## config.mk

```make
export PLATFORM = ihp-sg13g2
export DESIGN_NAME = multi_cycle_control_flat
export DESIGN_NICKNAME = d
export VERILOG_FILES = /design/src/rtl/multi_cycle_control_pkg.sv /design/src/rtl/multi_cycle_control_if.sv /design/src/rtl/multi_cycle_control_main_decoder.sv /design/src/rtl/multi_cycle_control.sv /design/src/flat_wrapper.sv
export SDC_FILE = /design/constraint.sdc
export NUM_CORES = 1
export LEC_CHECK = 0
export BUFFER_PORTS_ARGS = -buffer_cell sg13g2_buf_4
export CAP_MARGIN = 20
export CELL_PAD_IN_SITES_DETAIL_PLACEMENT = 1
export CELL_PAD_IN_SITES_GLOBAL_PLACEMENT = 2
export CORE_MARGIN = 20
export CORE_UTILIZATION = 34
export CTS_BUF_LIST = sg13g2_buf_16
export CTS_CLUSTER_DIAMETER = 40
export DETAILED_ROUTE_END_ITERATION = 8
export PLACE_DENSITY = 0.89
export SLEW_MARGIN = 20
export SYNTH_ARGS = -nofsm -noshare
export SYNTH_HDL_FRONTEND = slang
export SYNTH_SLANG_ARGS = --single-unit
```

## constraint.sdc

```tcl
create_clock -name Clk -period 1.6 [get_ports Clk]
set_input_delay 0.24 -clock Clk [delete_from_list [all_inputs] [get_ports Clk]]
set_output_delay 0.24 -clock Clk [all_outputs]
set_load 0.05 [all_outputs]
```

## src/rtl/multi_cycle_control_pkg.sv

```systemverilog
// multi_cycle_control_pkg: state codes, opcodes, mux encodings and opcode class for the
// multicycle MIPS control FSM.  Rev 1.0
`default_nettype none

package multi_cycle_control_pkg;

  typedef enum logic [3:0] {
    S_IDLE   = 4'd0,
    S_FETCH  = 4'd1,
    S_DECODE = 4'd2,
    S_MEMADR = 4'd3,
    S_MEMRD  = 4'd4,
    S_MEMWB  = 4'd5,
    S_MEMWR  = 4'd6,
    S_EXEC   = 4'd7,
    S_RWB    = 4'd8,
    S_BRANCH = 4'd9,
    S_JUMP   = 4'd10,
    S_IEXEC  = 4'd11,
    S_IWB    = 4'd12,
    S_HALT   = 4'd13
  } state_t;

  localparam logic [5:0] OP_RTYPE = 6'b000000;
  localparam logic [5:0] OP_LW    = 6'b100011;
  localparam logic [5:0] OP_SW    = 6'b101011;
  localparam logic [5:0] OP_BEQ   = 6'b000100;
  localparam logic [5:0] OP_J     = 6'b000010;
  localparam logic [5:0] OP_ADDI  = 6'b001000;
  localparam logic [5:0] OP_ORI   = 6'b001101;
  localparam logic [5:0] OP_HALT  = 6'b111111;

  localparam logic [1:0] ALUOP_ADD   = 2'b00;
  localparam logic [1:0] ALUOP_SUB   = 2'b01;
  localparam logic [1:0] ALUOP_FUNCT = 2'b10;
  localparam logic [1:0] ALUOP_OR    = 2'b11;

  localparam logic [1:0] SRCB_REG     = 2'b00;
  localparam logic [1:0] SRCB_FOUR    = 2'b01;
  localparam logic [1:0] SRCB_IMM     = 2'b10;
  localparam logic [1:0] SRCB_IMM_SH2 = 2'b11;

  localparam logic [1:0] PCSRC_ALU    = 2'b00;
  localparam logic [1:0] PCSRC_ALUOUT = 2'b01;
  localparam logic [1:0] PCSRC_JUMP   = 2'b10;

  typedef struct packed {
    logic rtype;
    logic lw;
    logic sw;
    logic beq;
    logic j;
    logic addi;
    logic ori;
    logic halt;
    logic illegal;
  } op_class_t;

  function automatic logic is_terminal(input state_t s);
    return (s == S_MEMWB) || (s == S_MEMWR) || (s == S_RWB) ||
           (s == S_IWB)   || (s == S_BRANCH) || (s == S_JUMP);
  endfunction

endpackage

`default_nettype wire

```

## src/rtl/multi_cycle_control_if.sv

```systemverilog
// multi_cycle_control_if: control bus between the multicycle FSM (master) and datapath (slave).
// Rev 1.0
`default_nettype none

interface multi_cycle_control_if #(
  parameter int CNT_W = 32
);
  logic             Run;
  logic [5:0]       Op;
  logic             Zero;
  logic             PCWr;
  logic             IorD;
  logic             MemRead;
  logic             MemWrite;
  logic             IRWrite;
  logic             RegDst;
  logic             MemtoReg;
  logic             RegWrite;
  logic             ALUSrcA;
  logic [1:0]       ALUSrcB;
  logic [1:0]       ALUOp;
  logic             ExtOp;
  logic [1:0]       PCSource;
  logic             Halted;
  logic             IllegalOp;
  logic [CNT_W-1:0] InstrCount;
  logic [3:0]       State;

  modport master (
    input  Run, Op, Zero,
    output PCWr, IorD, MemRead, MemWrite, IRWrite, RegDst, MemtoReg, RegWrite,
           ALUSrcA, ALUSrcB, ALUOp, ExtOp, PCSource, Halted, IllegalOp, InstrCount, State
  );

  modport slave (
    output Run, Op, Zero,
    input  PCWr, IorD, MemRead, MemWrite, IRWrite, RegDst, MemtoReg, RegWrite,
           ALUSrcA, ALUSrcB, ALUOp, ExtOp, PCSource, Halted, IllegalOp, InstrCount, State
  );
endinterface

`default_nettype wire

```

## src/rtl/multi_cycle_control_main_decoder.sv

```systemverilog
// multi_cycle_control_main_decoder: combinational opcode to one-hot instruction class.
// Rev 1.0
`default_nettype none

module multi_cycle_control_main_decoder
  import multi_cycle_control_pkg::*;
(
  input  logic [5:0] op,
  output op_class_t  op_cls
);

  always_comb begin
    op_cls = '0;
    case (op)
      OP_RTYPE: op_cls.rtype   = 1'b1;
      OP_LW:    op_cls.lw      = 1'b1;
      OP_SW:    op_cls.sw      = 1'b1;
      OP_BEQ:   op_cls.beq     = 1'b1;
      OP_J:     op_cls.j       = 1'b1;
      OP_ADDI:  op_cls.addi    = 1'b1;
      OP_ORI:   op_cls.ori     = 1'b1;
      OP_HALT:  op_cls.halt    = 1'b1;
      default:  op_cls.illegal = 1'b1;
    endcase
  end

endmodule

`default_nettype wire

```

## src/rtl/multi_cycle_control.sv

```systemverilog
// multi_cycle_control: multicycle MIPS control FSM with Moore output decode, retired-instruction
// counter and sticky illegal-opcode flag.  Rev 1.0
`default_nettype none

module multi_cycle_control
  import multi_cycle_control_pkg::*;
#(
  parameter int CNT_W = 32
) (
  input  logic                        Clk,
  input  logic                        Reset,
  multi_cycle_control_if.master       bus
);

  state_t           state_q, state_d;
  logic [CNT_W-1:0] cnt_q, cnt_d;
  logic             illegal_q, illegal_d;
  op_class_t        op_cls;

  multi_cycle_control_main_decoder u_main_decoder (
    .op     (bus.Op),
    .op_cls (op_cls)
  );

  always_ff @(posedge Clk or posedge Reset) begin
    if (Reset) begin
      state_q   <= S_IDLE;
      cnt_q     <= '0;
      illegal_q <= 1'b0;
    end else begin
      state_q   <= state_d;
      cnt_q     <= cnt_d;
      illegal_q <= illegal_d;
    end
  end

  // Every terminal state is left on the following edge, so being in one means retiring.
  always_comb begin
    state_d   = state_q;
    illegal_d = illegal_q;
    cnt_d     = cnt_q;
    if (is_terminal(state_q)) begin
      cnt_d = cnt_q + CNT_W'(1);
    end
    case (state_q)
      S_IDLE:   if (bus.Run) state_d = S_FETCH;
      S_FETCH:  state_d = S_DECODE;
      S_DECODE: begin
        if (op_cls.rtype)                   state_d = S_EXEC;
        else if (op_cls.lw || op_cls.sw)    state_d = S_MEMADR;
        else if (op_cls.beq)                state_d = S_BRANCH;
        else if (op_cls.j)                  state_d = S_JUMP;
        else if (op_cls.addi || op_cls.ori) state_d = S_IEXEC;
        else if (op_cls.halt || op_cls.illegal) state_d = S_HALT;
        else                                state_d = S_IDLE;
        illegal_d = illegal_q | op_cls.illegal;
      end
      S_MEMADR: state_d = op_cls.sw ? S_MEMWR : S_MEMRD;
      S_MEMRD:  state_d = S_MEMWB;
      S_EXEC:   state_d = S_RWB;
      S_IEXEC:  state_d = S_IWB;
      S_MEMWB, S_MEMWR, S_RWB, S_IWB, S_BRANCH, S_JUMP:
        state_d = bus.Run ? S_FETCH : S_IDLE;
      S_HALT:   state_d = S_HALT;
      default:  state_d = S_IDLE;
    endcase
  end

  always_comb begin
    bus.PCWr     = 1'b0;
    bus.IorD     = 1'b0;
    bus.MemRead  = 1'b0;
    bus.MemWrite = 1'b0;
    bus.IRWrite  = 1'b0;
    bus.RegDst   = 1'b0;
    bus.MemtoReg = 1'b0;
    bus.RegWrite = 1'b0;
    bus.ALUSrcA  = 1'b0;
    bus.ALUSrcB  = SRCB_REG;
    bus.ALUOp    = ALUOP_ADD;
    bus.ExtOp    = 1'b0;
    bus.PCSource = PCSRC_ALU;
    bus.Halted   = 1'b0;
    case (state_q)
      S_FETCH: begin
        bus.MemRead = 1'b1;
        bus.IRWrite = 1'b1;
        bus.ALUSrcB = SRCB_FOUR;
        bus.PCWr    = 1'b1;
      end
      S_DECODE: begin
        bus.ALUSrcB = SRCB_IMM_SH2;
        bus.ExtOp   = 1'b1;
      end
      S_MEMADR: begin
        bus.ALUSrcA = 1'b1;
        bus.ALUSrcB = SRCB_IMM;
        bus.ExtOp   = 1'b1;
      end
      S_MEMRD: begin
        bus.MemRead = 1'b1;
        bus.IorD    = 1'b1;
      end
      S_MEMWB: begin
        bus.RegWrite = 1'b1;
        bus.MemtoReg = 1'b1;
      end
      S_MEMWR: begin
        bus.MemWrite = 1'b1;
        bus.IorD     = 1'b1;
      end
      S_EXEC: begin
        bus.ALUSrcA = 1'b1;
        bus.ALUOp   = ALUOP_FUNCT;
      end
      S_RWB: begin
        bus.RegWrite = 1'b1;
        bus.RegDst   = 1'b1;
      end
      S_BRANCH: begin
        bus.ALUSrcA  = 1'b1;
        bus.ALUOp    = ALUOP_SUB;
        bus.PCSource = PCSRC_ALUOUT;
        bus.PCWr     = bus.Zero;
      end
      S_JUMP: begin
        bus.PCSource = PCSRC_JUMP;
        bus.PCWr     = 1'b1;
      end
      // IR is only loaded in FETCH, so Op is stable here and picks addi vs. ori.
      S_IEXEC: begin
        bus.ALUSrcA = 1'b1;
        bus.ALUSrcB = SRCB_IMM;
        bus.ExtOp   = ~op_cls.ori;
        bus.ALUOp   = op_cls.ori ? ALUOP_OR : ALUOP_ADD;
      end
      S_IWB:   bus.RegWrite = 1'b1;
      S_HALT:  bus.Halted   = 1'b1;
      default: ;
    endcase
  end

  assign bus.State      = state_q;
  assign bus.InstrCount = cnt_q;
  assign bus.IllegalOp  = illegal_q;

endmodule

`default_nettype wire

```

## src/flat_wrapper.sv

```systemverilog
// flat-port wrapper written by rule: the top's interface ports become plain ports
module multi_cycle_control_flat import multi_cycle_control_pkg::*;
#(
  parameter int CNT_W = 32
)
  (Clk, Reset, bus_Run, bus_Op, bus_Zero, bus_PCWr, bus_IorD, bus_MemRead, bus_MemWrite, bus_IRWrite, bus_RegDst, bus_MemtoReg, bus_RegWrite, bus_ALUSrcA, bus_ALUSrcB, bus_ALUOp, bus_ExtOp, bus_PCSource, bus_Halted, bus_IllegalOp, bus_InstrCount, bus_State);
  multi_cycle_control_if #(.CNT_W(CNT_W)) bus_i ();
  input  logic Clk;
  input  logic Reset;
  input wire logic [$bits(bus_i.Run)-1:0] bus_Run;
  input wire logic [$bits(bus_i.Op)-1:0] bus_Op;
  input wire logic [$bits(bus_i.Zero)-1:0] bus_Zero;
  output wire logic [$bits(bus_i.PCWr)-1:0] bus_PCWr;
  output wire logic [$bits(bus_i.IorD)-1:0] bus_IorD;
  output wire logic [$bits(bus_i.MemRead)-1:0] bus_MemRead;
  output wire logic [$bits(bus_i.MemWrite)-1:0] bus_MemWrite;
  output wire logic [$bits(bus_i.IRWrite)-1:0] bus_IRWrite;
  output wire logic [$bits(bus_i.RegDst)-1:0] bus_RegDst;
  output wire logic [$bits(bus_i.MemtoReg)-1:0] bus_MemtoReg;
  output wire logic [$bits(bus_i.RegWrite)-1:0] bus_RegWrite;
  output wire logic [$bits(bus_i.ALUSrcA)-1:0] bus_ALUSrcA;
  output wire logic [$bits(bus_i.ALUSrcB)-1:0] bus_ALUSrcB;
  output wire logic [$bits(bus_i.ALUOp)-1:0] bus_ALUOp;
  output wire logic [$bits(bus_i.ExtOp)-1:0] bus_ExtOp;
  output wire logic [$bits(bus_i.PCSource)-1:0] bus_PCSource;
  output wire logic [$bits(bus_i.Halted)-1:0] bus_Halted;
  output wire logic [$bits(bus_i.IllegalOp)-1:0] bus_IllegalOp;
  output wire logic [$bits(bus_i.InstrCount)-1:0] bus_InstrCount;
  output wire logic [$bits(bus_i.State)-1:0] bus_State;
  assign bus_i.Run = bus_Run;
  assign bus_i.Op = bus_Op;
  assign bus_i.Zero = bus_Zero;
  assign bus_PCWr = bus_i.PCWr;
  assign bus_IorD = bus_i.IorD;
  assign bus_MemRead = bus_i.MemRead;
  assign bus_MemWrite = bus_i.MemWrite;
  assign bus_IRWrite = bus_i.IRWrite;
  assign bus_RegDst = bus_i.RegDst;
  assign bus_MemtoReg = bus_i.MemtoReg;
  assign bus_RegWrite = bus_i.RegWrite;
  assign bus_ALUSrcA = bus_i.ALUSrcA;
  assign bus_ALUSrcB = bus_i.ALUSrcB;
  assign bus_ALUOp = bus_i.ALUOp;
  assign bus_ExtOp = bus_i.ExtOp;
  assign bus_PCSource = bus_i.PCSource;
  assign bus_Halted = bus_i.Halted;
  assign bus_IllegalOp = bus_i.IllegalOp;
  assign bus_InstrCount = bus_i.InstrCount;
  assign bus_State = bus_i.State;
  multi_cycle_control #(.CNT_W(CNT_W)) u_core (.Clk(Clk), .Reset(Reset), .bus(bus_i));
endmodule
```

==> metrics, run 1 <==
status=finished, final reports clean; Fmax=709 MHz; Leak=358 nW; hpwl dp=6.95 mm; final hold vios=0; Yosys reg bits=37; PortBufs=63; Worst-Margin Slew=0.272 ns; Hold WC Path Type=primary input to flip-flop; H-tree depth=3; Post-Syn Area per Cell=16.4 um^2; Pre-Repair DR Iteration Count=6; n_diodes=0; gpl congestion=0.505; Post-Syn Instances=232; Tot GR Track Use=0.0581; Tcrit/Tclk final=0.882; VDD IR-drop max=7.45 mV; Seq/Total Area, Yosys=0.477; # setup viols final=0; worst setup path class=flip-flop to primary output; vias in the first global route=2007; count of cell types in the netlist=27; antenna violations before repair=0; Layout Nets=326; postcts setup bufs=0; CP required=1.36 ns; Slew Limit Fails=0; post-synthesis net count=242; Reg2Reg Setup Slack=0.20 ns; Die Y=146 um; Yosys top cell area share=0.477; Max Cap Viol=0; Root Buffer Master=buf_16; dpl cells=305; Worst-Skew Late Latency=0.16 ns; pins over their fanout limit=0; Slowest cell on crit path=nand2b_1; # hold bufs at CTS=0; Synth Cell Area=3800 um^2; critical path, cell by cell=buf_1 > nand2b_1 > or2_1 > o21ai_1 > and2_1 > buf_4; total die area=21200 um^2; area leader, netlist=dfrbpq_1; TritonCTS clock tree=done; count leader, synth=dfrbpq_1; share of cells above drive strength 1=0.233; leading post-synthesis cells by cell area=dfrbpq_1, xnor2_1, nand2_1; fin cells=317; Core ar.=10700 um^2; CTS Buf Count=9; # fillers=727; Worst Skew=0.00260 ns; drt total wl=8.64 mm; Final ANT Viol Nets=0; synth warn=1; Ports=64; die width=146 um; Rows=27; Worst-path clk slew=0.02 ns; critical path fanouts, max=6; largest net degree at the start of global routing=9; critical path arrival=1.17 ns; leading post-synthesis cells by instance count=dfrbpq_1, xnor2_1, nand2_1; 1st-iter DRT viols=125; CP Capture Type=primary output; TNS Setup=0 ns; grt total ovfl=0; clock sinks=37; routed len/inst=27.3 um; RSZ-0062 raised after global routing=false; Starting Density=0.354; ys flop type=dfrbpq_1; startpoint types=flip-flop; # DRC=0; CTS max path bufs=2; Slew HR=0.891; DR vias/cell=5.90; PwrDens=781 nW/um^2; global-route wire length before repair=13.9 mm; # resized after CTS=0; via count=1870; Crit path largest cell delay=0.23 ns; min Tclk post-route=1.41 ns; Area Growth Syn to Fin=35.8%; Well Taps=0
-- metal layers --
metal	track usage	routed length (um)	vias to the layer above
Metal4	0	29	0
Metal3	0.0888	3700	15
Metal5	0	0	-
Metal2	0.151	4920	859
Metal1	-	-	996
-- registers in the layout (all words and copies together) (netlist names) --
signal                 flops
u_core.bus.InstrCount     32
u_core.bus.IllegalOp       1
u_core.bus.State           4
-- critical path, delay by kind of cell, from the launching register on --
kind | cells | cell delay [ns]
and+or+nand+nor | 3 | 0.50
buffers and inverters | 2 | 0.25
DFF | 1 | 0.22
AOI/OAI and AO/OA | 1 | 0.04
-- metrics by stage --
stage	utilization	hold slack (ns)	setup slack [ns]	total power [W]	cell area, um^2
3_3_place_gp	0.441	0.279	0.256	0.00292	4730
2_1_floorplan	-	0.365	0.210	0.00246	3800
4_1_cts	0.481	0.282	0.160	0.00407	5160
5_1_grt	0.481	0.303	0.0669	0.00422	5160
3_5_place_dp	0.441	0.286	0.218	0.00294	4730
6_report	0.481	0.290	0.189	0.00403	5160
-- logic make-up after synthesis --
| kind of cell | after synthesis | synth area share |
|---|---|---|
| buffers and inverters | 22 | 0.0516 |
| XOR/XNOR | 34 | 0.130 |
| flip-flops | 37 | 0.477 |
| AND/OR/NAND/NOR | 111 | 0.265 |
| AO/OA/AOI/OAI | 28 | 0.0764 |
-- where the power goes --
group	internal, W	total (W)	switching, W
clock network	0.000821	0.00113	0.000305
registers	0.00144	0.00154	0.000104
logic	0.000481	0.00136	0.000878
total	0.00274	0.00403	0.00129
-- layout by cell type, fill, tap and decap left out --
master,synthesis,final
nand4_1,9,9
and2_1,5,5
nor2_1,22,22
nand3_1,14,14
xnor2_1,30,30
and3_1,3,3
a21o_1,4,4
o21ai_1,12,12
nor3_1,11,11
dfrbpq_1,37,37
or2_1,5,5
and4_1,5,5
a21oi_1,6,6
inv_1,11,14
a22oi_1,3,3
buf_16,0,9
or3_1,2,2
xor2_1,4,4
buf_2,4,2
buf_1,4,19
nor4_1,4,4
nor2b_1,2,2
nand2_1,24,24
buf_4,0,63
or4_1,1,1
nand2b_1,2,2
a221oi_1,3,3
nand3b_1,2,2
-- worst paths after layout --
| path | from | end | depth (start not counted) |
|---|---|---|---|
| worst min register to register | u_core.bus.InstrCount[5] | u_core.bus.InstrCount[5] | 1 |
| min in group asynchronous | Reset | u_core.bus.InstrCount[0] | 2 |
| worst max-delay path | u_core.bus.State[0] | bus_PCWr | 6 |
| worst min-delay path | bus_Run | u_core.bus.State[0] | 3 |
| worst max register to register | u_core.bus.State[0] | u_core.bus.InstrCount[9] | 6 |
| max in group asynchronous | Reset | u_core.bus.InstrCount[30] | 4 |
-- area by class of cell --
type                       count  area, um^2  area share
clock buffer                   9         408      0.0792
clock inverter                 3        16.3     0.00317
inverter                      11        59.9      0.0116
multi-input combinational    173        1790       0.347
sequential                    37        1810       0.352
timing repair buffer          84        1070       0.208
(Power assumes the default switching activity.)
==> inputs of run 2 (changes only) <==
- ABC_AREA: default -> 1
- CORE_UTILIZATION: 34 -> 32
- PLACE_DENSITY: 0.89 -> 0.88
==> run 2 against run 1 <==
Maximum frequency is 0.72% higher. Final area down 5.1%. Setup slack better by 0.010 ns. Critical path type is now flip-flop to flip-flop. Largest power group unchanged.
==> metrics, run 2 <==
status=finished, final reports clean; startpoint types=flip-flop; Slew Limit Fails=0 (unchanged); RR Endpoint=u_core.bus.InstrCount[14]; Well Taps=0 (unchanged); CP endpoint=u_core.bus.InstrCount[14]; # setup viols final=0 (unchanged); die width=144 um (-0.89%); Worst Skew=0.00302 ns (+0.000414 ns); CP bufs+invs=1 (-1); final hold vios=0 (unchanged); Slowest cell on crit path=dfrbpq_1; clock sinks=37 (unchanged); Rows=26 (-3.7%); Hold WC Path Type=primary input to flip-flop; ys flop type=dfrbpq_1; TNS Setup=0 ns (unchanged); Root Buffer Master=buf_16; delay-heaviest family, CP=simple AND/OR/NAND/NOR gates; count leader, synth=dfrbpq_1; total die area=20800 um^2 (-1.8%); Worst-path clk slew=0.02 ns (about the same); Synth Cell Area=3490 um^2 (-8.2%); Ports=64 (unchanged); CP Capture Type=flip-flop; overall power=0.00380 W (-5.8%); Yosys reg bits=37 (unchanged); area leader, netlist=dfrbpq_1; Die Y=144 um (-0.89%); Crit path largest cell delay=0.27 ns (+0.04 ns); critical path, cell by cell=inv_2 > nor2_2 > nand2_1 > nor2b_1 > nand2_2 > nand3_1 > nor2_1 > a21oi_1 > a21oi_1; RSZ-0062 raised after global routing=false; Worst Setup SP=u_core.bus.State[0]; Net Sw Frac=0.305 (-0.0145); global-route wire length before repair=12.2 mm (-13%); PortBufs=63 (unchanged); Tcrit/Tclk final=0.875 (-0.00633); 1st-iter DRT viols=80 (-36%); power share of the clock group=0.296 (+0.016); share of cells above drive strength 1=0.316 (+0.0827); Area Growth Syn to Fin=40.3%; pins over their fanout limit=0 (unchanged); # DRC=0 (unchanged); Storage cell area=1810 um^2 (unchanged); gpl congestion=0.512 (+1.3%); Seq/Total Area, Yosys=0.520 (+0.0425); VDD IR-drop max=4.84 mV (-35%); max reg flops=32 (unchanged); Reg2Reg Setup Slack=0.20 ns (about the same); Leak=344 nW (-3.9%); CP required=1.63 ns (+0.27 ns); leading post-synthesis cells by instance count=dfrbpq_1, inv_1, nand2_1; n_diodes=0 (unchanged); min Tclk post-route=1.40 ns (-0.0101 ns); Core ar.=10200 um^2 (-4.6%); Layout Nets=319 (-2.1%); sequential power share=0.399 (+0.016); synth warn=1 (unchanged); Post-Syn Instances=227 (-2.2%); DR vias/cell=5.31 (-9.9%); post-synthesis net count=237 (-2.1%); Pre-Repair DR Iteration Count=4 (-2); Fmax=714 MHz (+0.72%); NetSw=0.00116 W (-10%); largest net degree at the start of global routing=9 (unchanged); drt total wl=7.68 mm (-11%); # fillers=697 (-4.1%); most common cell after layout, fill and taps aside=buf_4; multi-input combinational cell area=1460 um^2 (-18%); most frequent cells in the layout=buf_4, dfrbpq_1, inv_1; combinational share of power=0.304 (-0.034); internal power=0.00264 W (-3.8%); CTS Buf Count=9 (unchanged); # resized after CTS=0 (unchanged); count of cell types in the netlist=26 (-3.7%); Tot GR Track Use=0.0522 (-0.00596); critical path arrival=1.43 ns (+0.26 ns); hpwl dp=6.41 mm (-7.8%); TritonCTS clock tree=done; Reg2Reg Depth=9 (+3); vias in the first global route=1823 (-9.2%); Worst-Margin Slew=0.243 ns (-0.0294 ns); FF-to-FF Start=u_core.bus.State[0]; Starting Density=0.341 (-0.0133); critical path fanouts, max=7 (+1); leading post-synthesis cells by cell area=dfrbpq_1, nand2_1, inv_1; Slew HR=0.903 (+0.0117); Post-Syn Area per Cell=15.4 um^2 (-6.1%); Max Cap Viol=0 (unchanged); H-tree depth=3 (unchanged); worst setup path class=flip-flop to flip-flop; Worst-Skew Late Latency=0.16 ns (about the same); end-of-flow core utilization=0.478 (-0.00261); via count=1647 (-12%); grt total ovfl=0 (unchanged); CTS max path bufs=2 (unchanged); PwrDens=776 nW/um^2 (-0.70%); Crit path top cell by count=a21oi_1; antenna violations before repair=0 (unchanged); Final ANT Viol Nets=0 (unchanged); Stages on worst setup path=9 (+3); routed len/inst=24.8 um (-9.1%); Yosys top cell area share=0.520 (+0.0425)
[run 2: worst min-delay path by stage]
stage	startpoint	end	slack (ns)	cells past startpoint
final	bus_Run	u_core.bus.State[0]	0.25	3
after floorplan	bus_Run	u_core.bus.State[0]	0.34	2
after detailed placement	u_core.bus.IllegalOp	u_core.bus.IllegalOp	0.29	1
after global placement	u_core.bus.IllegalOp	u_core.bus.IllegalOp	0.28	1
after CTS	bus_Run	u_core.bus.State[0]	0.24	3
after global routing	bus_Run	u_core.bus.State[0]	0.25	3
[run 2: logic make-up (layout without fill, tap and decap cells)]
| kind of cell | count (synthesis) | after routing | share of synthesized area |
|---|---|---|---|
| buf+inv | 37 | 120 | 0.0609 |
| simple gates | 110 | 110 | 0.279 |
| flops | 37 | 37 | 0.520 |
| xor+xnor | 17 | 17 | 0.0708 |
| compound gates | 26 | 26 | 0.0692 |
[run 2: per-stage QoR]
step                      instance area [um^2]  std cells  hold WS [ns]  setup slack, ns
after floorplan                           3490        227         0.339           0.0462
after global placement                    4450        296         0.280            0.151
after detailed placement                  4450        296         0.289            0.142
after CTS                                 4870        308         0.245            0.132
after global routing                      4890        310         0.246           0.0162
final                                     4890        310         0.254            0.199
[run 2: power groups by stage]
| stage | clock (W) | sequential [W] | combinational [W] |
|---|---|---|---|
| floorplan | 0 | 0.00168 | 0.000563 |
| global placement | 0 | 0.00152 | 0.00117 |
| detailed placement | 0 | 0.00153 | 0.00118 |
| CTS | 0.00114 | 0.00152 | 0.00118 |
| global route | 0.00118 | 0.00153 | 0.00125 |
| finish | 0.00113 | 0.00152 | 0.00116 |
[run 2: metal layers]
layer	vias to the layer above	part of all wire	wire length, um	global-route usage
Metal5	-	0	0	0
Metal4	0	0.0079	61	0
Metal3	8	0.39	2980	0.0755
Metal2	727	0.60	4640	0.141
Metal1	912	-	-	-
[run 2: worst register-to-register path, stage delays in order (launching register included)]
cell	delay, ns
dfrbpq_1	0.27
inv_2	0.06
nor2_2	0.09
nand2_1	0.10
nor2b_1	0.10
nand2_2	0.06
nand3_1	0.14
nor2_1	0.24
a21oi_1	0.13
a21oi_1	0.07
[run 2: timing repair]
action / in CTS / in global routing
endpoints found under the hold margin: 0 / 0
setup endpoints to repair: 0 / 4
setup buffers: 0 / 2
hold buffers: 0 / 0
[run 2: cell type report]
cell class,instances,share of cell area
multi-input cells,153,0.299
clock inverters,3,0.00334
repair buffers,72,0.202
flip-flops and latches,37,0.370
clock buffers,9,0.0834
inverters,36,0.0415
==> inputs of run 3 (changes only) <==
==> constraint.sdc (replaced) <==
create_clock -name Clk -period 1.6 [get_ports Clk]
set_input_delay 0.16 -clock Clk [delete_from_list [all_inputs] [get_ports Clk]]
set_output_delay 0.16 -clock Clk [all_outputs]
set_load 0.05 [all_outputs]
==> run 3 against run 2 <==
Clock skew up 0.0030 ns. Total power down 0.28%. Final cell count down 0.32%. Non-clock buffer count down 1. Maximum frequency down 2.0%. Final area down 0.30%. Sequential power about the same. Hold slack worse by 0.084 ns. Critical path depth up 1. Global-route usage down 0.13 points. Register-to-register slack worse by 0.03 ns. Combinational power about the same. Highest routed layer is now Metal3.
==> metrics, run 3 (synthesis results as in run 2) <==
Leak=344 nW (about the same); FF-to-FF Start=u_core.bus.State[0]; 1st-iter DRT viols=61 (-24%); H-tree depth=3 (unchanged); Hold WC Path Type=primary input to flip-flop; CP Capture Type=flip-flop; status=finished, final reports clean; Tcrit/Tclk final=0.894 (+0.0181); CP bufs+invs=2 (+1); hold slack final=0.170 ns (-0.0842 ns); Metal4 wire len=0 um (-100%); die width=144 um (unchanged); grt total ovfl=0 (unchanged); Reg2Reg Setup Slack=0.17 ns (-0.03 ns); WL Metal2=4.54 mm (-2.3%); Worst Min Path Start=bus_Run; Rows=26 (unchanged); min Tclk post-route=1.43 ns (+0.0290 ns); most frequent cells in the layout=buf_4, dfrbpq_1, inv_1; Reg2Reg Depth=10 (+1); PwrDens=776 nW/um^2 (about the same); delay-heaviest family, CP=simple AND/OR/NAND/NOR gates; Worst-Margin Slew=0.229 ns (-0.0142 ns); clock sinks=37 (unchanged); Slew HR=0.909 (+0.00566); RSZ-0062 raised after global routing=false; Tot GR Track Use=0.0508 (-0.00133); Crit path top cell by count=nor2_2; Worst-Skew Late Latency=0.16 ns (about the same); hold endpoint=u_core.bus.State[0]; Ports=64 (unchanged); Max Cap Viol=0 (unchanged); Root Buffer Master=buf_16; TNS Setup=0 ns (unchanged); DR vias/cell=5.35 (+0.69%); # DRC=0 (unchanged); Well Taps=0 (unchanged); internal power=0.00264 W (about the same); drt total wl=7.54 mm (-1.9%); Fmax=699 MHz (-2.0%); # setup viols final=0 (unchanged); Area Growth Syn to Fin=39.9%; via count=1653 (+0.36%); Net Sw Frac=0.303 (-0.00195); Hold Crit Depth=3 (unchanged); Die Y=144 um (unchanged); Worst-path clk slew=0.02 ns (about the same); CP required=1.62 ns (about the same); Slowest cell on crit path=dfrbpq_1; n_diodes=0 (unchanged); gpl congestion=0.512 (about the same); CTS Buf Count=9 (unchanged); global-route wire length before repair=12.1 mm (-0.89%); fin cells=309 (-0.32%); critical path arrival=1.45 ns (+0.02 ns); total die area=20800 um^2 (unchanged); NetSw=0.00115 W (-0.92%); startpoint types=flip-flop; CTS max path bufs=2 (unchanged); share of cells above drive strength 1=0.314 (-0.00221); Worst Skew=0.00599 ns (+0.00298 ns); max reg flops=32 (unchanged); combinational share of power=0.304 (about the same); Crit path largest cell delay=0.27 ns (about the same); VDD IR-drop max=4.54 mV (-6.1%); Metal3 wire length=3.00 mm (+0.87%); # resized after CTS=0 (unchanged); hpwl dp=6.39 mm (-0.22%); worst setup path class=flip-flop to flip-flop; vias in the first global route=1838 (+0.82%); largest net degree at the start of global routing=9 (unchanged); dpl cells=296 (unchanged); Final ANT Viol Nets=0 (unchanged); TritonCTS clock tree=done; routed len/inst=24.4 um (-1.6%); sequential power share=0.401 (+0.002); final hold vios=0 (unchanged); postcts setup bufs=0 (unchanged); Starting Density=0.341 (unchanged); Core ar.=10200 um^2 (unchanged); RR Endpoint=u_core.bus.InstrCount[30]; Layout Nets=318 (-0.31%); power share of the clock group=0.295 (about the same); critical path, cell by cell=inv_2 > nor2_2 > nand2_1 > nor2b_1 > nand2_2 > nand3_1 > nor2_2 > inv_2 > nor2_2 > xnor2_1; critical path fanouts, max=7 (unchanged); most common cell after layout, fill and taps aside=buf_4; PortBufs=63 (unchanged); antenna violations before repair=0 (unchanged); Pre-Repair DR Iteration Count=3 (-1); # hold bufs at CTS=0 (unchanged); pins over their fanout limit=0 (unchanged); Slew Limit Fails=0 (unchanged)
-- run 3: changes by cell type in the layout (fill, tap and decap cells not counted), sizes merged --
cell  previous run  this run
buf             81        80
-- run 3: layout make-up --
class	instances	area (um^2)
inverter	36	203
clock inverter	3	16.3
fill	705	5360
clock buffer	9	408
sequential	37	1810
timing repair buffer	71	976
multi-input combinational	153	1460
-- run 3: metrics by stage --
stage | area [um^2] | power, W | util | setup slack [ns]
final | 4880 | 0.00379 | 0.477 | 0.170
after global routing | 4880 | 0.00393 | 0.477 | 0.00103
after CTS | 4870 | 0.00383 | 0.476 | 0.114
after detailed placement | 4450 | 0.00270 | 0.434 | 0.125
after global placement | 4450 | 0.00269 | 0.434 | 0.156
after floorplan | 3490 | 0.00225 | - | 0.0462
-- run 3: worst min-delay path: stages --
cell and delay, ns:
buf_4 0.06, o21ai_1 0.04, nand2_1 0.04
-- run 3: power groups by stage --
stage	registers (W)	logic (W)	clock network, W
2_1_floorplan	0.00168	0.000563	0
3_3_place_gp	0.00152	0.00117	0
3_5_place_dp	0.00153	0.00117	0
4_1_cts	0.00152	0.00117	0.00114
5_1_grt	0.00153	0.00123	0.00117
6_report	0.00152	0.00115	0.00112
-- run 3: metal layers --
layer	up-vias	share of wire	GRT usage
Metal5	-	0	0
Metal4	0	0	0
Metal3	0	0.40	0.0748
Metal2	740	0.60	0.136
Metal1	913	-	-
-- run 3: worst max-delay path by stage --
stage | from | depth (start not counted) | slack, ns | to
6_report | u_core.bus.State[0] | 10 | 0.17 | u_core.bus.InstrCount[30]
3_5_place_dp | u_core.bus.State[0] | 10 | 0.12 | u_core.bus.InstrCount[30]
5_1_grt | u_core.bus.State[0] | 10 | 0.001 | u_core.bus.InstrCount[30]
2_1_floorplan | u_core.bus.State[1] | 11 | 0.05 | u_core.bus.InstrCount[30]
4_1_cts | u_core.bus.State[0] | 10 | 0.11 | u_core.bus.InstrCount[30]
3_3_place_gp | u_core.bus.State[0] | 10 | 0.16 | u_core.bus.InstrCount[30]
